$ cat config.mk
export PLATFORM = asap7
export DESIGN_NAME = ccd_dmem_loader_flat
export DESIGN_NICKNAME = d
export VERILOG_FILES = /design/src/rtl/ccd_dmem_loader_pkg.sv /design/src/rtl/ccd_dmem_loader_if.sv /design/src/rtl/ccd_pixel_packer.sv /design/src/rtl/ccd_dmem_loader.sv /design/src/flat_wrapper.sv
export SDC_FILE = /design/constraint.sdc
export NUM_CORES = 1
export LEC_CHECK = 0
export ABC_CLOCK_PERIOD_IN_PS = 542
export BUFFER_PORTS_ARGS = -buffer_cell BUFx2_ASAP7_75t_R
export CORE_ASPECT_RATIO = 0.9
export CORE_MARGIN = 1.5
export CORE_UTILIZATION = 60
export CORNER = TC
export DETAILED_ROUTE_END_ITERATION = 7
export PLACE_DENSITY_LB_ADDON = 0.12
export SETUP_SLACK_MARGIN = 40.0
export SYNTH_ARGS = -nofsm -noshare
export SYNTH_HDL_FRONTEND = slang
export SYNTH_SLANG_ARGS = --single-unit
$ cat constraint.sdc
# times in ps, capacitances in fF
create_clock -name clk -period 542 [get_ports clk]
set_clock_uncertainty 5 [all_clocks]
set_input_delay 81.3 -clock clk [delete_from_list [all_inputs] [get_ports clk]]
set_output_delay 81.3 -clock clk [all_outputs]
set_load 1 [all_outputs]
$ cat src/rtl/ccd_dmem_loader_pkg.sv
// ccd_pkg: shared types and derived sizes for the camera-to-DMEM loader.
//   ccd_state_t  - loader FSM states
//   pix_per_word - pixels packed into one DMEM word
//   num_words    - DMEM words per frame (last word may be partial)
package ccd_pkg;

    typedef enum logic [2:0] {
        ST_IDLE     = 3'd0,
        ST_WAIT_SOF = 3'd1,
        ST_CAPTURE  = 3'd2,
        ST_LAST_WR  = 3'd3,
        ST_DONE     = 3'd4
    } ccd_state_t;

    function automatic int pix_per_word(input int word_w, input int pix_w);
        return word_w / pix_w;
    endfunction

    function automatic int num_words(input int num_pixels, input int ppw);
        return (num_pixels + ppw - 1) / ppw;
    endfunction

endpackage

$ cat src/rtl/ccd_dmem_loader_if.sv
// ccd_dmem_loader_if: pixel stream in, DMEM port-B write bus out.
//   pix_data/pix_valid/frame_start : camera beat (driven by the environment)
//   pix_ready                      : loader accepts the beat
//   ccd_dmem_addr/data/wren        : DMEM port-B write (driven by the loader)
// Modports: master = loader side, slave = camera/DMEM side.
interface ccd_dmem_loader_if #(
    parameter int PIX_W  = 8,
    parameter int WORD_W = 256,
    parameter int ADDR_W = 7
) ();

    logic [PIX_W-1:0]  pix_data;
    logic              pix_valid;
    logic              frame_start;
    logic              pix_ready;
    logic [ADDR_W-1:0] ccd_dmem_addr;
    logic [WORD_W-1:0] ccd_dmem_data;
    logic              ccd_dmem_wren;

    modport master (
        input  pix_data, pix_valid, frame_start,
        output pix_ready, ccd_dmem_addr, ccd_dmem_data, ccd_dmem_wren
    );

    modport slave (
        output pix_data, pix_valid, frame_start,
        input  pix_ready, ccd_dmem_addr, ccd_dmem_data, ccd_dmem_wren
    );

endinterface

$ cat src/rtl/ccd_pixel_packer.sv
// ccd_pixel_packer: packs pixels LSB-first into a WORD_W-bit word.
//   clk, rst_n   : clock, asynchronous active-low reset
//   load_i       : a pixel is accepted this cycle
//   clear_i      : discard the partial word; with load_i the pixel lands in lane 0
//   flush_i      : with load_i, emit the word even if not full (last pixel of frame)
//   pix_i        : pixel value
//   word_o       : packed word including the pixel being loaded this cycle
//   word_full_o  : this load fills the last lane
//   word_out_o   : word_o must be written this cycle (full or flushed)
module ccd_pixel_packer
    import ccd_pkg::*;
#(
    parameter int PIX_W  = 8,
    parameter int WORD_W = 256
) (
    input  logic              clk,
    input  logic              rst_n,
    input  logic              load_i,
    input  logic              clear_i,
    input  logic              flush_i,
    input  logic [PIX_W-1:0]  pix_i,
    output logic [WORD_W-1:0] word_o,
    output logic              word_full_o,
    output logic              word_out_o
);

    localparam int PPW    = pix_per_word(WORD_W, PIX_W);
    localparam int LANE_W = (PPW > 1) ? $clog2(PPW) : 1;

    logic [WORD_W-1:0] pack_q, pack_d;
    logic [LANE_W-1:0] lane_q, lane_d;
    logic [LANE_W-1:0] lane_eff;

    always_comb begin
        // A clear in the same cycle as a load restarts the word at lane 0.
        lane_eff = clear_i ? '0 : lane_q;
        word_o   = clear_i ? '0 : pack_q;
        word_o[lane_eff*PIX_W +: PIX_W] = pix_i;

        word_full_o = load_i && (lane_eff == LANE_W'(PPW - 1));
        word_out_o  = load_i && (word_full_o || flush_i);

        pack_d = pack_q;
        lane_d = lane_q;
        if (load_i) begin
            if (word_out_o) begin
                // Emitted words leave zeros behind so a partial final word
                // carries zeros in its unfilled lanes.
                pack_d = '0;
                lane_d = '0;
            end else begin
                pack_d = word_o;
                lane_d = lane_eff + LANE_W'(1);
            end
        end else if (clear_i) begin
            pack_d = '0;
            lane_d = '0;
        end
    end

    always_ff @(posedge clk or negedge rst_n) begin
        if (!rst_n) begin
            pack_q <= '0;
            lane_q <= '0;
        end else begin
            pack_q <= pack_d;
            lane_q <= lane_d;
        end
    end

endmodule

$ cat src/rtl/ccd_dmem_loader.sv
// ccd_dmem_loader: captures one camera frame into consecutive DMEM words.
//   clk, rst_n : clock, asynchronous active-low reset
//   ccd_en     : CPU request level; dropping it aborts or acknowledges done
//   bus        : pixel stream in, DMEM port-B write out (master modport)
//   ccd_done   : frame fully committed; held until ccd_en falls
module ccd_dmem_loader
    import ccd_pkg::*;
#(
    parameter int PIX_W      = 8,
    parameter int WORD_W     = 256,
    parameter int ADDR_W     = 7,
    parameter int NUM_PIXELS = 784,
    parameter int BASE_ADDR  = 0
) (
    input  logic              clk,
    input  logic              rst_n,
    input  logic              ccd_en,
    ccd_dmem_loader_if.master bus,
    output logic              ccd_done
);

    localparam int PPW       = pix_per_word(WORD_W, PIX_W);
    localparam int NUM_WORDS = num_words(NUM_PIXELS, PPW);
    localparam int CNT_W     = $clog2(NUM_PIXELS + 1);

    if (WORD_W % PIX_W != 0) begin : g_bad_word_w
        $error("ccd_dmem_loader: WORD_W must be a multiple of PIX_W");
    end
    if (BASE_ADDR + NUM_WORDS - 1 >= (1 << ADDR_W)) begin : g_bad_base
        $error("ccd_dmem_loader: frame does not fit in the DMEM address range");
    end

    ccd_state_t        state_q, state_d;
    logic [CNT_W-1:0]  pix_cnt_q, pix_cnt_d, cnt_eff;
    logic [ADDR_W-1:0] word_idx_q, word_idx_d, widx_eff;
    logic [ADDR_W-1:0] addr_q, addr_d;
    logic [WORD_W-1:0] data_q, data_d;
    logic              wren_q, wren_d;

    logic              ready, accept;
    logic              sof_load, cap_load, load, restart, last;
    logic [WORD_W-1:0] packed_word;
    logic              word_full, word_out;

    assign ready = (state_q == ST_IDLE) || (state_q == ST_WAIT_SOF) ||
                   (state_q == ST_CAPTURE);
    assign accept = bus.pix_valid && ready;

    // Pixels are only taken while ccd_en is still high, so an abort never
    // registers a new write on the cycle it is seen.
    assign sof_load = (state_q == ST_WAIT_SOF) && ccd_en && accept && bus.frame_start;
    assign cap_load = (state_q == ST_CAPTURE) && ccd_en && accept;
    assign load     = sof_load || cap_load;
    assign restart  = sof_load || (cap_load && bus.frame_start);
    assign cnt_eff  = restart ? '0 : pix_cnt_q;
    assign widx_eff = restart ? '0 : word_idx_q;
    assign last     = load && (cnt_eff == CNT_W'(NUM_PIXELS - 1));

    ccd_pixel_packer #(
        .PIX_W  (PIX_W),
        .WORD_W (WORD_W)
    ) u_packer (
        .clk         (clk),
        .rst_n       (rst_n),
        .load_i      (load),
        .clear_i     (restart || (state_q == ST_IDLE)),
        .flush_i     (last),
        .pix_i       (bus.pix_data),
        .word_o      (packed_word),
        .word_full_o (word_full),
        .word_out_o  (word_out)
    );

    always_comb begin
        state_d    = state_q;
        pix_cnt_d  = pix_cnt_q;
        word_idx_d = word_idx_q;
        addr_d     = addr_q;
        data_d     = data_q;
        wren_d     = 1'b0;

        if (load) begin
            pix_cnt_d  = cnt_eff + CNT_W'(1);
            word_idx_d = word_full ? widx_eff + ADDR_W'(1) : widx_eff;
        end
        if (word_out) begin
            addr_d = ADDR_W'(BASE_ADDR) + widx_eff;
            data_d = packed_word;
            wren_d = 1'b1;
        end

        case (state_q)
            ST_IDLE: begin
                pix_cnt_d  = '0;
                word_idx_d = '0;
                if (ccd_en) state_d = ST_WAIT_SOF;
            end
            ST_WAIT_SOF: begin
                if (!ccd_en)       state_d = ST_IDLE;
                else if (sof_load) state_d = last ? ST_LAST_WR : ST_CAPTURE;
            end
            ST_CAPTURE: begin
                if (!ccd_en)   state_d = ST_IDLE;
                else if (last) state_d = ST_LAST_WR;
            end
            // The final write was registered on entry; it issues this cycle.
            ST_LAST_WR: state_d = ccd_en ? ST_DONE : ST_IDLE;
            ST_DONE: begin
                if (!ccd_en) state_d = ST_IDLE;
            end
            default: state_d = ST_IDLE;
        endcase
    end

    always_ff @(posedge clk or negedge rst_n) begin
        if (!rst_n) begin
            state_q    <= ST_IDLE;
            pix_cnt_q  <= '0;
            word_idx_q <= '0;
            addr_q     <= '0;
            data_q     <= '0;
            wren_q     <= 1'b0;
        end else begin
            state_q    <= state_d;
            pix_cnt_q  <= pix_cnt_d;
            word_idx_q <= word_idx_d;
            addr_q     <= addr_d;
            data_q     <= data_d;
            wren_q     <= wren_d;
        end
    end

    assign bus.pix_ready     = ready;
    assign bus.ccd_dmem_addr = addr_q;
    assign bus.ccd_dmem_data = data_q;
    assign bus.ccd_dmem_wren = wren_q;
    assign ccd_done          = (state_q == ST_DONE);

endmodule

$ cat src/flat_wrapper.sv
// flat-port wrapper written by rule: the top's interface ports become plain ports
module ccd_dmem_loader_flat import ccd_pkg::*;
#(
    parameter int PIX_W      = 8,
    parameter int WORD_W     = 256,
    parameter int ADDR_W     = 7,
    parameter int NUM_PIXELS = 784,
    parameter int BASE_ADDR  = 0
)
  (clk, rst_n, ccd_en, ccd_done, bus_pix_data, bus_pix_valid, bus_frame_start, bus_pix_ready, bus_ccd_dmem_addr, bus_ccd_dmem_data, bus_ccd_dmem_wren);
  ccd_dmem_loader_if #(.PIX_W(PIX_W), .WORD_W(WORD_W), .ADDR_W(ADDR_W)) bus_i ();
  input  logic clk;
  input  logic rst_n;
  input  logic ccd_en;
  output logic ccd_done;
  input wire logic [$bits(bus_i.pix_data)-1:0] bus_pix_data;
  input wire logic [$bits(bus_i.pix_valid)-1:0] bus_pix_valid;
  input wire logic [$bits(bus_i.frame_start)-1:0] bus_frame_start;
  output wire logic [$bits(bus_i.pix_ready)-1:0] bus_pix_ready;
  output wire logic [$bits(bus_i.ccd_dmem_addr)-1:0] bus_ccd_dmem_addr;
  output wire logic [$bits(bus_i.ccd_dmem_data)-1:0] bus_ccd_dmem_data;
  output wire logic [$bits(bus_i.ccd_dmem_wren)-1:0] bus_ccd_dmem_wren;
  assign bus_i.pix_data = bus_pix_data;
  assign bus_i.pix_valid = bus_pix_valid;
  assign bus_i.frame_start = bus_frame_start;
  assign bus_pix_ready = bus_i.pix_ready;
  assign bus_ccd_dmem_addr = bus_i.ccd_dmem_addr;
  assign bus_ccd_dmem_data = bus_i.ccd_dmem_data;
  assign bus_ccd_dmem_wren = bus_i.ccd_dmem_wren;
  ccd_dmem_loader #(.PIX_W(PIX_W), .WORD_W(WORD_W), .ADDR_W(ADDR_W), .NUM_PIXELS(NUM_PIXELS), .BASE_ADDR(BASE_ADDR)) u_core (.clk(clk), .rst_n(rst_n), .ccd_en(ccd_en), .bus(bus_i), .ccd_done(ccd_done));
endmodule
## After elaboration in Yosys (flattened, before gate mapping)

Cells that the tools add are included.

| storage, ports and cells | value |
|---|---|
| logic and storage cells | 67 |
| output and inout port bits | 266 |
| bits of input ports | 13 |
| flip-flop bits (word level) | 545 |

| operators by class | value |
|---|---|
| shift-type cells | 2 |
| add/subtract/negate cells | 4 |
| equal/unequal tests | 10 |
| mux-type cells | 24 |
| reduce and logical (&&, ||, !) cells | 19 |

Operator list:

| operator | count |
|---|---|
| 2-to-1 mux 256 bit | 3 |
| bitwise mux 256 bit | 1 |
| variable shift 8 x 34 -> 256 bit, first input constant | 1 |
| variable part select 8 x 34 -> 256 bit | 1 |
| negation 8 -> 34 bit | 1 |
| 2-to-1 mux 10 bit | 3 |
| 2-to-1 mux 7 bit | 4 |
| 2-to-1 mux 3 bit | 7 |
| 2-to-1 mux 5 bit | 3 |
| case mux 3 bit (5 select lines) | 1 |
| adder 10 x 1 -> 10 bit, second input constant | 1 |
| equality test 10 bit, second input constant | 1 |
| logical AND 1 bit | 10 |
| adder 7 x 1 -> 7 bit, second input constant | 1 |
| equality test 3 x 2 -> 1 bit, second input constant | 2 |
| logical OR 1 bit | 6 |
| inequality test 3 x 2 -> 1 bit, second input constant | 2 |
| adder 5 x 1 -> 5 bit, second input constant | 1 |
| equality test 5 bit, second input constant | 1 |
| inequality test 2 bit, second input constant | 2 |
| AND reduction 4 bit | 1 |
| equality test 3 x 1 -> 1 bit, second input constant | 1 |
| equality test 3 bit, second input constant | 1 |
| logical NOT 3 bit | 1 |
| 2 further kinds | 3 |

## Logic depth before layout (Yosys ltp)

Gate-level depths: netlist of the first run.

| depth | value |
|---|---|
| depth after elaboration | 15 |
| depth in mapped cells | 11 |
| gate-level depth less buffers | 7 |

## Hierarchy

A second synthesis of the first run with hierarchy kept.

| second synthesis, totals | value |
|---|---|
| cells, all modules | 2970 |
| area, all modules | 410.602 µm² |

By module, submodules not included:

| module | cells each | area each (µm²) | sequential area each (µm²) | times used |
|---|---|---|---|---|
| ccd_pixel_packer | 1723 | 230.072 | 98.940 | 1 |
| ccd_dmem_loader | 1247 | 180.530 | 107.659 | 1 |

## Worst setup path after synthesis of the first run

No wires, ideal clock.

| path | value |
|---|---|
| kind | register to register |
| from | reg u_core.state_q[0] |
| to | reg u_core.addr_q[0], in the netlist u_core.bus.ccd_dmem_addr[0] |
| path buffers | 4 |
| path slack | 180.2 ps |
| cell stages (with the launch flop) | 11 |
| setup time | 26.9 ps |
| arrival | 329.9 ps |
| clock period less this slack | 361.8 ps |
| data required time | 510.1 ps |
| cell sequence | DFFASRHQNx1 BUFx6f AO31x2 OA211x2 BUFx6f OR2x6 OA33x2 BUFx3 BUFx6f OR3x1 OAI21x1 |

| on the way | value |
|---|---|
| longest elaborated chain between the ends | 13 |
| elaborated cells between the ends (all ways) | 24 |
| those cells by class | eq/ne (4); mux (3); reduce/logical (17) |

Ends and longest elaborated chain:

| element | line | text |
|---|---|---|
| start, declared | ccd_dmem_loader.sv:33 | `ccd_state_t state_q, state_d;` |
| start signal, assigned | ccd_dmem_loader.sv:124 | `state_q <= state_d;` |
| equality test 3 x 1 -> 1 bit or logical NOT 3 bit (tied branches) | ccd_dmem_loader.sv:45, ccd_dmem_loader.sv:51, ccd_dmem_loader.sv:66 |  |
| logical OR 1 bit (2 in series) | ccd_dmem_loader.sv:45 | `assign ready = (state_q == ST_IDLE) \|\| (state_q == ST_WAIT_SOF) \|\|` |
| logical AND 1 bit | ccd_dmem_loader.sv:47 | `assign accept = bus.pix_valid && ready;` |
| logical AND 1 bit (on tied branches) | ccd_dmem_loader.sv:51, ccd_dmem_loader.sv:52 |  |
| logical AND 1 bit (on tied branches) | ccd_dmem_loader.sv:51, ccd_dmem_loader.sv:54 |  |
| logical OR 1 bit | ccd_dmem_loader.sv:54 | `assign restart = sof_load \|\| (cap_load && bus.frame_start);` |
| logical OR 1 bit | ccd_dmem_loader.sv:66 | `.clear_i (restart \|\| (state_q == ST_IDLE)),` |
| 2-to-1 mux 5 bit | ccd_pixel_packer.sv:36 | `lane_eff = clear_i ? '0 : lane_q;` |
| equality test 5 bit | ccd_pixel_packer.sv:40 | `word_full_o = load_i && (lane_eff == LANE_W'(PPW - 1));` |
| logical AND 1 bit | ccd_pixel_packer.sv:40 |  |
| logical OR 1 bit | ccd_pixel_packer.sv:41 | `word_out_o = load_i && (word_full_o \|\| flush_i);` |
| logical AND 1 bit | ccd_pixel_packer.sv:41 |  |
| end signal, assigned | ccd_dmem_loader.sv:127 | `addr_q <= addr_d;` |
| end, declared | ccd_dmem_loader.sv:36 | `logic [ADDR_W-1:0] addr_q, addr_d;` |

Parallel ways exist; a longest one is shown, timed or not.
A chain may end at the register's enable or synchronous reset.

## Final worst setup path of the first run

| path | value |
|---|---|
| from | reg u_core.state_q[0] |
| to | reg u_core.u_packer.pack_q[193] |

| on the way | value |
|---|---|
| longest elaborated chain between the ends | 15 |
| elaborated cells between the ends (all ways) | 30 |
| those cells by class | add/sub (1); eq/ne (4); shift (2); mux (6); reduce/logical (17) |

Ends and longest elaborated chain:

| element | line | text |
|---|---|---|
| parallel branches: the longest is 14 deep, another holds negation 8 -> 34 bit | -- |  |
| 2-to-1 mux 256 bit (*) | ccd_pixel_packer.sv:45 | `if (load_i) begin` |
| net u_core.u_packer.pack_d[193] | ccd_pixel_packer.sv:30 | `logic [WORD_W-1:0] pack_q, pack_d;` |
| end signal, assigned | ccd_pixel_packer.sv:66 | `pack_q <= pack_d;` |
| end, declared | ccd_pixel_packer.sv:30 |  |

Mark *: on every way through the listed nets, which the timed path passes.

==> results of run 1 <==
[power groups by stage]
stage,Sequential (mW),Combinational (mW),Clock [mW]
finish,0.809,0.165,0.849
global route,0.807,0.173,0.882
CTS,0.809,0.161,0.848
detailed placement,0.831,0.161,0
global placement,0.831,0.159,0
floorplan,0.830,0.126,0
[timing repair]
| item | CTS | global route |
|---|---|---|
| resized for setup | 0 | 0 |
| hold buffers | 3 | 0 |
| endpoints found under the hold margin | 50 | 0 |
[routing by layer]
layer,GRT usage,vias to the layer above,share of wire,routed length [um]
M1,-,10300,-,-
M2,0.348,16800,0.32,3300
M3,0.289,2950,0.49,5100
M4,0.0416,282,0.16,1650
M5,0.0189,4,0.027,274
M6,0,0,0.00029,3
M7,0,-,0,0
[per-stage QoR]
stage,setup slack [ps],cells,cell area [um2]
2_1_floorplan,180,3285,433
5_1_grt,58.1,3685,461
4_1_cts,84.9,3685,461
3_5_place_dp,66.9,3631,449
3_3_place_gp,74.9,3631,449
6_report,56.0,3685,461
[worst max path at each step]
stage	startpoint	end	slack, ps	cells past startpoint
final	u_core.state_q[0]$_DFFE_PN0P_	u_core.u_packer.pack_q[193]$_DFF_PN0_	56	7
after global routing	u_core.state_q[0]$_DFFE_PN0P_	u_core.u_packer.pack_q[193]$_DFF_PN0_	58	7
after CTS	u_core.state_q[0]$_DFFE_PN0P_	u_core.bus.ccd_dmem_data[63]$_DFFE_PN0P_	85	8
after detailed placement	ccd_en	u_core.bus.ccd_dmem_data[97]$_DFFE_PN0P_	67	9
after global placement	ccd_en	u_core.bus.ccd_dmem_data[102]$_DFFE_PN0P_	75	9
after floorplan	u_core.state_q[0]$_DFFE_PN0P_	u_core.bus.ccd_dmem_addr[0]$_DFFE_PN0P_	180	10
[worst register-to-register path, stage by stage, from the launching register on]
cell,delay [ps]
DFFASRHQNx1_ASAP7_75t_R,85
INVx1_ASAP7_75t_R,33
AND3x1_ASAP7_75t_R,48
OAI21x1_ASAP7_75t_R,37
OA33x2_ASAP7_75t_R,73
BUFx24_ASAP7_75t_R,50
AND3x1_ASAP7_75t_R,114
AO22x2_ASAP7_75t_R,35
[layout by cell type (no fill, tap or decap), types with 33 or more instances in the layout]
cell,netlist,routed
DFFASRHQNx1_ASAP7_75t_R,545,545
TIEHIx1_ASAP7_75t_R,1,545
INVx1_ASAP7_75t_R,407,407
BUFx2_ASAP7_75t_R,148,283
AOI21x1_ASAP7_75t_R,223,223
NAND2x1_ASAP7_75t_R,191,191
OR3x1_ASAP7_75t_R,181,181
OA211x2_ASAP7_75t_R,160,160
NOR2x1_ASAP7_75t_R,136,136
AO32x1_ASAP7_75t_R,112,111
AND3x1_ASAP7_75t_R,80,80
AND2x2_ASAP7_75t_R,72,72
OA21x2_ASAP7_75t_R,62,62
AO21x1_ASAP7_75t_R,59,59
OAI22x1_ASAP7_75t_R,48,48
AO22x1_ASAP7_75t_R,47,47
BUFx3_ASAP7_75t_R,47,38
OA22x2_ASAP7_75t_R,33,33
[flip-flops by register name, summed over array words and instances (netlist names)]
| register | flops |
|---|---|
| u_core.bus.ccd_dmem_data | 256 |
| u_core.u_packer.pack_q | 256 |
| u_core.pix_cnt_q | 10 |
| u_core.bus.ccd_dmem_addr | 7 |
| u_core.word_idx_q | 7 |
| u_core.u_packer.lane_q | 5 |
| u_core.state_q | 3 |
| u_core.bus.ccd_dmem_wren | 1 |
[kinds of logic after synthesis]
family,after synthesis,synth area share
AO/OA/AOI/OAI,826,0.241
buffers and inverters,628,0.0886
flip-flops,545,0.505
AND/OR/NAND/NOR,736,0.164
XOR/XNOR,5,0.00200
other,1,0.000107
[area by class of cell]
class                           instances  area (um2)  area share
Timing Repair Buffer                  341        27.6      0.0600
Inverter                              408        17.9      0.0388
Clock buffer                           44        11.3      0.0245
Tap cell                              228        6.65      0.0144
Tie cell                              545        23.8      0.0517
Clock inverter                          7       0.627     0.00136
Multi-Input combinational cell       1567         166       0.361
Sequential cell                       545         207       0.448
==> impl_metrics.prom, run 1 <==
# TYPE chip_impl_metric gauge
chip_impl_metric{name="fp.coreArea",unit="um2"} 675
chip_impl_metric{name="hold_depth",unit=""} 2
chip_impl_metric{name="worstPathBufferInverterCount",unit=""} 2
chip_impl_metric{name="floorplan.die_area",unit="um2"} 848
chip_impl_info{name="hold_path_class",value="primary input to register"} 1
chip_impl_info{name="cp_cell_instances",value="INVx1 > AND3x1 > OAI21x1 > OA33x2 > BUFx24 > AND3x1 > AO22x2"} 1
chip_impl_metric{name="drt_pass1_iterations",unit=""} 4
chip_impl_metric{name="final_core_utilization",unit=""} 0.682
chip_impl_metric{name="period_minus_slack",unit="ps"} 486
chip_impl_info{name="critical_path.reg2reg.startpoint",value="u_core.state_q[0]$_DFFE_PN0P_"} 1
chip_impl_metric{name="power",unit="mW"} 1.82
chip_impl_metric{name="net_switching_power",unit="mW"} 0.556
chip_impl_metric{name="cp_data_required_time",unit="ps"} 632
chip_impl_metric{name="route.vias.total",unit=""} 30300
chip_impl_metric{name="finalHoldWorstSlack",unit="ps"} 3.81
chip_impl_metric{name="reg2reg_setup_slack",unit="ps"} 56
chip_impl_metric{name="cellInternalPower",unit="mW"} 1.27
chip_impl_metric{name="max_stage_delay",unit="ps"} 85
chip_impl_metric{name="clock_sink_count",unit=""} 545
chip_impl_metric{name="grt_usage",unit=""} 0.142
chip_impl_info{name="cts-root-buf",value="BUFx8_ASAP7_75t_R"} 1
chip_impl_metric{name="timing.final.max_slew_violations",unit=""} 0
chip_impl_info{name="criticalPathCategory",value="register to register"} 1
chip_impl_metric{name="synth_area_per_cell",unit="um2"} 0.149
chip_impl_metric{name="nFillCells",unit=""} 3508
chip_impl_metric{name="ff2ff_path_depth",unit=""} 7
chip_impl_metric{name="synthDistinctLibCells",unit=""} 45
chip_impl_metric{name="grt_first_pass_wirelength",unit="mm"} 15.4
chip_impl_info{name="start_kind",value="register"} 1
chip_impl_metric{name="power.share.sequential",unit=""} 0.444
chip_impl_metric{name="grt_pass1_vias",unit=""} 26200
chip_impl_metric{name="power.share.combinational",unit=""} 0.091
chip_impl_metric{name="post_drt_via_cell_ratio",unit=""} 8.21
chip_impl_info{name="critical_path.top_delay_family",value="compound AO/OA/AOI/OAI gates"} 1
chip_impl_metric{name="report.final.setup_viol",unit=""} 0
chip_impl_metric{name="routed_length_per_instance",unit="um"} 2.80
chip_impl_metric{name="largest_net_degree_at_the_start_of_global_routing",unit=""} 112
chip_impl_metric{name="fmax",unit="MHz"} 2060
chip_impl_metric{name="floorplan.die.width",unit="um"} 30.5
chip_impl_metric{name="final-hold-violation-count",unit=""} 0
chip_impl_metric{name="tightestPinTransition",unit="ps"} 311
chip_impl_metric{name="cts-htree-levels",unit=""} 1
chip_impl_metric{name="postCtsSetupBuffers",unit=""} 0
chip_impl_info{name="crit_path_top_delay_cell",value="DFFASRHQNx1_ASAP7_75t_R"} 1
chip_impl_metric{name="drive_gt1_frac",unit=""} 0.230
chip_impl_metric{name="cp.arrival",unit="ps"} 576
chip_impl_metric{name="die_h",unit="um"} 27.8
chip_impl_info{name="yosys-top-cells-count",value="DFFASRHQNx1_ASAP7_75t_R, INVx1_ASAP7_75t_R, AOI21x1_ASAP7_75t_R"} 1
chip_impl_metric{name="start_util",unit=""} 0.606
chip_impl_metric{name="routed_wl",unit="mm"} 10.3
chip_impl_metric{name="buffer_ports.inserted",unit=""} 278
chip_impl_info{name="hold_end",value="u_core.state_q[2]$_DFFE_PN0P_"} 1
chip_impl_metric{name="ys_ff_latch",unit=""} 545
chip_impl_metric{name="maxCapViolCount",unit=""} 0
chip_impl_metric{name="synth_top_area_share",unit=""} 0.505
chip_impl_metric{name="static-leakage-power",unit="nW"} 372
chip_impl_metric{name="timing.setup.tns",unit="ps"} 0
chip_impl_metric{name="num_rows",unit=""} 91
chip_impl_info{name="end_kind",value="register"} 1
chip_impl_metric{name="timing.critical_path.fanout_max",unit=""} 106
chip_impl_metric{name="clk_pin_slew_worst_paths",unit="ps"} 17
chip_impl_metric{name="synthesis.instances",unit=""} 2741
chip_impl_metric{name="gpl.final_weighted_congestion",unit=""} 0.593
chip_impl_metric{name="vdd_ir_max",unit="mV"} 4.54
chip_impl_metric{name="ant_nets",unit=""} 0
chip_impl_info{name="synth_flop_cell",value="DFFASRHQNx1_ASAP7_75t_R"} 1
chip_impl_metric{name="synth-warning-count",unit=""} 1
chip_impl_info{name="synth.area.top_cells",value="DFFASRHQNx1_ASAP7_75t_R, AOI21x1_ASAP7_75t_R, OA211x2_ASAP7_75t_R"} 1
chip_impl_metric{name="finish.net_count",unit=""} 3450
chip_impl_metric{name="number_of_ports_placed_on_the_die_boundary",unit=""} 279
chip_impl_metric{name="cts_made_buffers",unit=""} 29
chip_impl_metric{name="max-clock-path-buffers",unit=""} 3
chip_impl_metric{name="max_slew_margin",unit=""} 0.0285
chip_impl_info{name="min-delay-start",value="ccd_en"} 1
chip_impl_metric{name="power.switching_fraction",unit=""} 0.305
chip_impl_info{name="clock_tree_from_tritoncts",value="built"} 1
chip_impl_metric{name="synth.cell_area",unit="um2"} 409
chip_impl_metric{name="synth_sequential_area_ratio",unit=""} 0.505
chip_impl_metric{name="area_delta_synth_final",unit="%"} 12.6
chip_impl_metric{name="async_flop_share",unit=""} 1.00
chip_impl_metric{name="antenna-diode-count",unit=""} 0
chip_impl_metric{name="final_period_util",unit=""} 0.897
chip_impl_metric{name="clock_power_share",unit=""} 0.466
chip_impl_metric{name="drcViolationCount",unit=""} 0
chip_impl_info{name="critical_path.most_common_cell",value="AND3x1_ASAP7_75t_R"} 1
chip_impl_info{name="synth_area_leader_cell",value="DFFASRHQNx1_ASAP7_75t_R"} 1
chip_impl_info{name="grt_setup_unrepaired",value="no"} 1
chip_impl_info{name="worst_r2r_endpoint",value="u_core.u_packer.pack_q[193]$_DFF_PN0_"} 1
chip_impl_metric{name="clk-insertion-delay-late",unit="ps"} 104
chip_impl_metric{name="hpwl_reported_at_the_end_of_detailed_placement",unit="mm"} 7.14
chip_impl_metric{name="first_iter_violations",unit=""} 977
chip_impl_metric{name="globalRoute.totalOverflow",unit=""} 0
chip_impl_info{name="synthMostInstantiatedCell",value="DFFASRHQNx1_ASAP7_75t_R"} 1
chip_impl_info{name="run_status",value="completed"} 1
chip_impl_metric{name="pwr_density_cell",unit="nW/um2"} 3960
No activity file was read; power rests on OpenSTA's default activity.
==> run 2, diff against run 1 <==
--- a/config.mk
+++ b/config.mk
@@ -13,6 +13,7 @@
 export CORNER = TC
 export DETAILED_ROUTE_END_ITERATION = 7
 export PLACE_DENSITY_LB_ADDON = 0.12
+export REMOVE_ABC_BUFFERS = 1
 export SETUP_SLACK_MARGIN = 40.0
 export SYNTH_ARGS = -nofsm -noshare
 export SYNTH_HDL_FRONTEND = slang
==> run 2 against run 1 <==
The flow now finishes with violations (max-slew violations, negative setup slack). Design area grew 0.38%. Highest routed layer unchanged. Flip-flop and latch count stayed put. Die area did not move. Utilization up 0.26 points.
==> impl_metrics.prom, run 2 (same netlist as run 1, synthesis figures left out) <==
# TYPE chip_impl_metric gauge
chip_impl_metric{name="finish.net_count",unit=""} 3462
chip_impl_metric{name="maxCapViolCount",unit=""} 0
chip_impl_metric{name="period_minus_slack",unit="ps"} 562
chip_impl_info{name="start_kind",value="register"} 1
chip_impl_info{name="cts-root-buf",value="BUFx8_ASAP7_75t_R"} 1
chip_impl_info{name="run_status",value="finished with violations"} 1
chip_impl_metric{name="timing.critical_path.fanout_max",unit=""} 138
chip_impl_info{name="cp_cell_instances",value="INVx1 > AND3x1 > OA21x2 > AO32x2 > BUFx10 > NOR3x1 > AO32x1"} 1
chip_impl_metric{name="grt_first_pass_wirelength",unit="mm"} 15.2
chip_impl_metric{name="static-leakage-power",unit="nW"} 374
chip_impl_metric{name="final-hold-violation-count",unit=""} 0
chip_impl_info{name="most-common-layout-cells",value="DFFASRHQNx1_ASAP7_75t_R, TIEHIx1_ASAP7_75t_R, INVx1_ASAP7_75t_R, BUFx2_ASAP7_75t_R, AOI21x1_ASAP7_75t_R"} 1
chip_impl_info{name="hold_path_class",value="primary input to async pin"} 1
chip_impl_metric{name="postCtsSetupBuffers",unit=""} 0
chip_impl_metric{name="timing.final.max_slew_violations",unit=""} 35
chip_impl_metric{name="cts_made_buffers",unit=""} 30
chip_impl_metric{name="report.final.setup_viol",unit=""} 35
chip_impl_metric{name="post-place-cells",unit=""} 3640
chip_impl_metric{name="cp_data_required_time",unit="ps"} 629
chip_impl_info{name="end_kind",value="register"} 1
chip_impl_metric{name="cp.arrival",unit="ps"} 649
chip_impl_info{name="grt_setup_unrepaired",value="no"} 1
chip_impl_metric{name="clk_pin_slew_worst_paths",unit="ps"} 18
chip_impl_metric{name="ant_nets",unit=""} 0
chip_impl_metric{name="num_rows",unit=""} 91
chip_impl_metric{name="fmax",unit="MHz"} 1780
chip_impl_metric{name="post_drt_via_cell_ratio",unit=""} 8.19
chip_impl_metric{name="final_period_util",unit=""} 1.04
chip_impl_metric{name="finalHoldWorstSlack",unit="ps"} 13.2
chip_impl_metric{name="floorplan.die.width",unit="um"} 30.5
chip_impl_metric{name="clock_sink_count",unit=""} 545
chip_impl_metric{name="largest_net_degree_at_the_start_of_global_routing",unit=""} 139
chip_impl_metric{name="pwr_density_cell",unit="nW/um2"} 4040
chip_impl_metric{name="grt_pass1_vias",unit=""} 26600
chip_impl_metric{name="gpl.final_weighted_congestion",unit=""} 0.609
chip_impl_metric{name="postLayoutSetupSlackWorst",unit="ps"} -20.2
chip_impl_metric{name="antenna-diode-count",unit=""} 0
chip_impl_metric{name="globalRoute.totalOverflow",unit=""} 0
chip_impl_info{name="clock_tree_from_tritoncts",value="built"} 1
chip_impl_metric{name="finish.cell_count_without_fillers",unit=""} 3701
chip_impl_metric{name="power",unit="mW"} 1.87
chip_impl_metric{name="route.vias.total",unit=""} 30300
chip_impl_metric{name="drive_gt1_frac",unit=""} 0.234
chip_impl_metric{name="area_delta_synth_final",unit="%"} 13.0
chip_impl_metric{name="routed_wl",unit="mm"} 10.1
chip_impl_metric{name="drt_pass1_iterations",unit=""} 4
chip_impl_metric{name="vdd_ir_max",unit="mV"} 4.39
chip_impl_metric{name="timing.setup.tns",unit="ps"} -436
chip_impl_metric{name="start_util",unit=""} 0.606
chip_impl_metric{name="die_h",unit="um"} 27.8
chip_impl_info{name="criticalPathCategory",value="register to register"} 1
chip_impl_metric{name="drcViolationCount",unit=""} 0
chip_impl_metric{name="placed_area",unit="um2"} 449
chip_impl_metric{name="first_iter_violations",unit=""} 969
chip_impl_metric{name="nFillCells",unit=""} 3424
chip_impl_metric{name="buffer_ports.inserted",unit=""} 278
chip_impl_metric{name="max-clock-path-buffers",unit=""} 3
chip_impl_metric{name="cts-htree-levels",unit=""} 1
chip_impl_metric{name="fp.coreArea",unit="um2"} 675
chip_impl_metric{name="routed_length_per_instance",unit="um"} 2.74
chip_impl_metric{name="grt_usage",unit=""} 0.139
chip_impl_metric{name="max_stage_delay",unit="ps"} 93
chip_impl_metric{name="tightestPinTransition",unit="ps"} 359
chip_impl_metric{name="max_slew_margin",unit=""} -0.123
chip_impl_metric{name="hpwl_reported_at_the_end_of_detailed_placement",unit="mm"} 6.99
chip_impl_metric{name="fin_area",unit="um2"} 462
chip_impl_info{name="violations_in_the_final_reports",value="max-slew violations, negative setup slack"} 1
chip_impl_metric{name="clk-insertion-delay-late",unit="ps"} 106
chip_impl_metric{name="floorplan.die_area",unit="um2"} 848
chip_impl_info{name="crit_path_top_delay_cell",value="NOR3x1_ASAP7_75t_R"} 1
chip_impl_metric{name="number_of_ports_placed_on_the_die_boundary",unit=""} 279
-- run 2: critical path: cells and delay by family, from the launching register on --
kind                   cells  cell delay, ps
AND/OR/NAND/NOR            2             142
buffers and inverters      2              65
AO/OA/AOI/OAI              3             141
flip-flops                 1              85
-- run 2: power by group --
| part | internal [mW] | total, mW | switching [mW] |
|---|---|---|---|
| clock network | 0.465 | 0.894 | 0.429 |
| registers | 0.806 | 0.808 | 0.00175 |
| logic | 0.0231 | 0.166 | 0.143 |
| total | 1.29 | 1.87 | 0.574 |
-- run 2: through the flow --
stage / util / setup slack [ps]
floorplan: - / -976
global placement: 0.665 / 69.5
detailed placement: 0.665 / 56.5
CTS: 0.684 / 75.9
global route: 0.685 / 50.2
finish: 0.685 / -20.2
-- run 2: final timing paths --
check                                                         from                                 endpoint  slack, ps  cells after the start
max                                  u_core.state_q[0]$_DFFE_PN0P_    u_core.u_packer.pack_q[109]$_DFF_PN0_        -20                      7
min                                                          rst_n     u_core.u_packer.pack_q[82]$_DFF_PN0_         13                      3
max reg2reg                          u_core.state_q[0]$_DFFE_PN0P_    u_core.u_packer.pack_q[109]$_DFF_PN0_        -20                      7
min reg2reg                u_core.bus.ccd_dmem_addr[0]$_DFFE_PN0P_  u_core.bus.ccd_dmem_addr[0]$_DFFE_PN0P_         51                      1
max in group asynchronous                                    rst_n     u_core.u_packer.pack_q[61]$_DFF_PN0_        359                      5
min in group clk                                   bus_pix_data[3]    u_core.u_packer.pack_q[243]$_DFF_PN0_         17                      2
-- run 2: layer usage --
| layer | GRT usage | wire [um] | vias to the layer above |
|---|---|---|---|
| M7 | 0.0000661 | 0 | - |
| M4 | 0.0372 | 1500 | 312 |
| M1 | - | - | 10300 |
| M2 | 0.338 | 3260 | 16900 |
| M3 | 0.286 | 5080 | 2807 |
| M5 | 0.0208 | 271 | 4 |
| M6 | 0.000868 | 7 | 0 |
-- run 2: what timing repair did --
item,4_1_cts,5_1_grt
endpoints found under the hold margin,54,0
hold buffers,4,0
setup endpoints to repair,0,0
gates resized for setup,0,0
-- run 2: cell type report --
class | instances | area, um2 | area share
flip-flops and latches | 545 | 207 | 0.447
multi-input cells | 1567 | 166 | 0.359
clock buffers | 43 | 11.7 | 0.0253
inverters | 408 | 17.9 | 0.0387
clock inverters | 13 | 1.24 | 0.00268
tie cells | 545 | 23.8 | 0.0515
repair buffers | 352 | 28.4 | 0.0613
well taps | 228 | 6.65 | 0.0144
==> run 3, diff against run 2 <==
--- a/config.mk
+++ b/config.mk
@@ -8,11 +8,11 @@
 export ABC_CLOCK_PERIOD_IN_PS = 542
 export BUFFER_PORTS_ARGS = -buffer_cell BUFx2_ASAP7_75t_R
 export CORE_ASPECT_RATIO = 0.9
-export CORE_MARGIN = 1.5
+export CORE_MARGIN = 0.5
 export CORE_UTILIZATION = 60
 export CORNER = TC
 export DETAILED_ROUTE_END_ITERATION = 7
-export PLACE_DENSITY_LB_ADDON = 0.12
+export PLACE_DENSITY_LB_ADDON = 0.08
 export REMOVE_ABC_BUFFERS = 1
 export SETUP_SLACK_MARGIN = 40.0
 export SYNTH_ARGS = -nofsm -noshare
==> run 3 against run 2 <==
The run now ends clean. Power fell by 3.0%. Via count shrank 0.49%. Critical path depth stayed put. Worst setup slack improved by 64 ps. Non-clock buffer count decreased by 10. Flip-flop and latch count did not move. Combinational power is essentially flat. Global-route usage rose by 1.8 points. Hold slack worse by 8.5 ps. Register-to-register slack better by 64 ps. Clock power fell by 6.3%. Largest power group unchanged.
==> impl_metrics.prom, run 3 (same netlist as run 1, synthesis figures left out) <==
# TYPE chip_impl_metric gauge
chip_impl_metric{name="report.final.setup_viol",unit=""} 0
chip_impl_metric{name="vdd_ir_max",unit="mV"} 3.74
chip_impl_metric{name="drt_pass1_iterations",unit=""} 4
chip_impl_metric{name="maxCapViolCount",unit=""} 0
chip_impl_metric{name="cp_data_required_time",unit="ps"} 627
chip_impl_metric{name="cts_made_buffers",unit=""} 29
chip_impl_metric{name="buffer_ports.inserted",unit=""} 278
chip_impl_info{name="hold_path_class",value="primary input to register"} 1
chip_impl_metric{name="num_rows",unit=""} 91
chip_impl_metric{name="tightestPinTransition",unit="ps"} 258
chip_impl_info{name="cp_cell_instances",value="AO31x2 > OA211x2 > BUFx6f > OR3x2 > AND2x2 > AO32x1 > AO32x1"} 1
chip_impl_metric{name="timing.final.max_slew_violations",unit=""} 0
chip_impl_metric{name="area_delta_synth_final",unit="%"} 12.6
chip_impl_info{name="crit_path_top_delay_cell",value="OR3x2_ASAP7_75t_R"} 1
chip_impl_metric{name="finish.cell_count_without_fillers",unit=""} 3687
chip_impl_info{name="grt_setup_unrepaired",value="no"} 1
chip_impl_metric{name="cp.arrival",unit="ps"} 583
chip_impl_metric{name="timing.setup.tns",unit="ps"} 0
chip_impl_metric{name="drcViolationCount",unit=""} 0
chip_impl_metric{name="max_slew_margin",unit=""} 0.195
chip_impl_metric{name="first_iter_violations",unit=""} 1036
chip_impl_info{name="start_kind",value="register"} 1
chip_impl_metric{name="fmax",unit="MHz"} 2010
chip_impl_metric{name="nFillCells",unit=""} 3552
chip_impl_metric{name="final_period_util",unit=""} 0.919
chip_impl_metric{name="ant_nets",unit=""} 0
chip_impl_metric{name="gpl.final_weighted_congestion",unit=""} 0.601
chip_impl_metric{name="timing.critical_path.fanout_max",unit=""} 92
chip_impl_metric{name="grt_usage",unit=""} 0.157
chip_impl_metric{name="floorplan.die.width",unit="um"} 28.5
chip_impl_metric{name="dr_wl_m3",unit="mm"} 4.96
chip_impl_metric{name="routed-wl-m4",unit="mm"} 1.47
chip_impl_metric{name="max_stage_delay",unit="ps"} 93
chip_impl_metric{name="routed_length_per_instance",unit="um"} 2.69
chip_impl_metric{name="route.vias.total",unit=""} 30200
chip_impl_metric{name="globalRoute.totalOverflow",unit=""} 0
chip_impl_metric{name="hpwl_reported_at_the_end_of_detailed_placement",unit="mm"} 6.73
chip_impl_metric{name="post-place-cells",unit=""} 3632
chip_impl_metric{name="routed_wl",unit="mm"} 9.91
chip_impl_metric{name="wirelength_m2",unit="mm"} 3.20
chip_impl_metric{name="antenna-diode-count",unit=""} 0
chip_impl_info{name="critical_path.most_common_cell",value="AO32x1_ASAP7_75t_R"} 1
chip_impl_metric{name="post_drt_via_cell_ratio",unit=""} 8.18
chip_impl_metric{name="final-hold-violation-count",unit=""} 0
chip_impl_info{name="most-common-layout-cells",value="DFFASRHQNx1_ASAP7_75t_R, TIEHIx1_ASAP7_75t_R, INVx1_ASAP7_75t_R, BUFx2_ASAP7_75t_R, AOI21x1_ASAP7_75t_R"} 1
chip_impl_metric{name="max-clock-path-buffers",unit=""} 3
chip_impl_metric{name="finish.net_count",unit=""} 3451
chip_impl_info{name="cts-root-buf",value="BUFx8_ASAP7_75t_R"} 1
chip_impl_metric{name="grt_first_pass_wirelength",unit="mm"} 15.0
chip_impl_metric{name="power",unit="mW"} 1.81
chip_impl_metric{name="fp.coreArea",unit="um2"} 674
chip_impl_metric{name="number_of_ports_placed_on_the_die_boundary",unit=""} 279
chip_impl_metric{name="clock_sink_count",unit=""} 545
chip_impl_metric{name="pwr_density_cell",unit="nW/um2"} 3930
chip_impl_metric{name="clk-insertion-delay-late",unit="ps"} 102
chip_impl_metric{name="drive_gt1_frac",unit=""} 0.231
chip_impl_metric{name="cts-htree-levels",unit=""} 1
chip_impl_metric{name="period_minus_slack",unit="ps"} 498
chip_impl_info{name="end_kind",value="register"} 1
chip_impl_metric{name="grt_pass1_vias",unit=""} 26400
chip_impl_metric{name="largest_net_degree_at_the_start_of_global_routing",unit=""} 93
chip_impl_metric{name="clk_pin_slew_worst_paths",unit="ps"} 18
chip_impl_metric{name="floorplan.die_area",unit="um2"} 735
chip_impl_info{name="run_status",value="completed"} 1
chip_impl_metric{name="static-leakage-power",unit="nW"} 371
chip_impl_info{name="clock_tree_from_tritoncts",value="built"} 1
chip_impl_info{name="criticalPathCategory",value="register to register"} 1
chip_impl_metric{name="die_h",unit="um"} 25.8
chip_impl_metric{name="start_util",unit=""} 0.607
## run 3: changes by cell type in the layout (fill, tap and decap cells not counted)
cell,change
BUFx3_ASAP7_75t_R,-12
BUFx16f_ASAP7_75t_R,-2
BUFx2_ASAP7_75t_R,+2
BUFx24_ASAP7_75t_R,-1
BUFx6f_ASAP7_75t_R,+1
CKINVDCx6p67_ASAP7_75t_R,+1
INVx13_ASAP7_75t_R,-1
INVx4_ASAP7_75t_R,-1
INVx5_ASAP7_75t_R,-1
OR3x1_ASAP7_75t_R,-1
OR3x2_ASAP7_75t_R,+1
## run 3: repair_timing
action | 4_1_cts | 5_1_grt
setup buffers | 0 | 0
endpoints found under the setup margin | 0 | 3
gates resized for setup | 0 | 1
endpoints found under the hold margin | 70 | 0
hold buffers | 3 | 0
## run 3: cell type report
type	count	area, um2	area share
clock inverters	11	1.18	0.00256
clock buffers	41	10.6	0.0231
flip-flops and latches	545	207	0.449
multi-input cells	1567	166	0.361
repair buffers	342	27.6	0.0598
well taps	228	6.65	0.0144
tie cells	545	23.8	0.0518
inverters	408	17.9	0.0388
## run 3: path summary, 6_finish.rpt
path,cells past startpoint,startpoint,to,slack [ps]
max reg2reg,7,u_core.state_q[0]$_DFFE_PN0P_,u_core.u_packer.pack_q[174]$_DFF_PN0_,44
min,2,ccd_en,u_core.state_q[2]$_DFFE_PN0P_,5
max in group asynchronous,4,rst_n,u_core.u_packer.pack_q[150]$_DFF_PN0_,313
max,7,u_core.state_q[0]$_DFFE_PN0P_,u_core.u_packer.pack_q[174]$_DFF_PN0_,44
min reg2reg,1,u_core.u_packer.pack_q[42]$_DFF_PN0_,u_core.u_packer.pack_q[42]$_DFF_PN0_,51
min in group asynchronous,3,rst_n,u_core.bus.ccd_dmem_data[60]$_DFFE_PN0P_,10
## run 3: per-layer routing
| metal | global-route usage | part of all wire | up-vias |
|---|---|---|---|
| M5 | 0.0267 | 0.027 | 4 |
| M3 | 0.321 | 0.50 | 2854 |
| M2 | 0.397 | 0.32 | 16700 |
| M4 | 0.0323 | 0.15 | 309 |
| M7 | 0 | 0 | - |
| M6 | 0 | 0.00030 | 0 |
| M1 | - | - | 10300 |
## run 3: critical path: cells and delay by family (launching register included)
kind	cells	cell delay, ps
compound gates	4	154
buf+inv	1	48
flops	1	86
simple gates	2	127
## run 3: stage by stage
stage                     setup slack, ps  area (um2)  utilization  hold WS, ps
after floorplan                      -976         415            -         49.3
after global placement               71.1         449        0.665         50.6
after detailed placement             64.6         449        0.665         51.2
after CTS                            72.7         461        0.683         1.68
after global routing                 47.1         461        0.683         1.93
final                                43.9         461        0.683         4.67
## run 3: report_power, final
| group | leakage (nW) | switching [mW] | internal (mW) |
|---|---|---|---|
| clock | 17.5 | 0.419 | 0.419 |
| sequential | 92.5 | 0.00171 | 0.806 |
| combinational | 261 | 0.144 | 0.0219 |
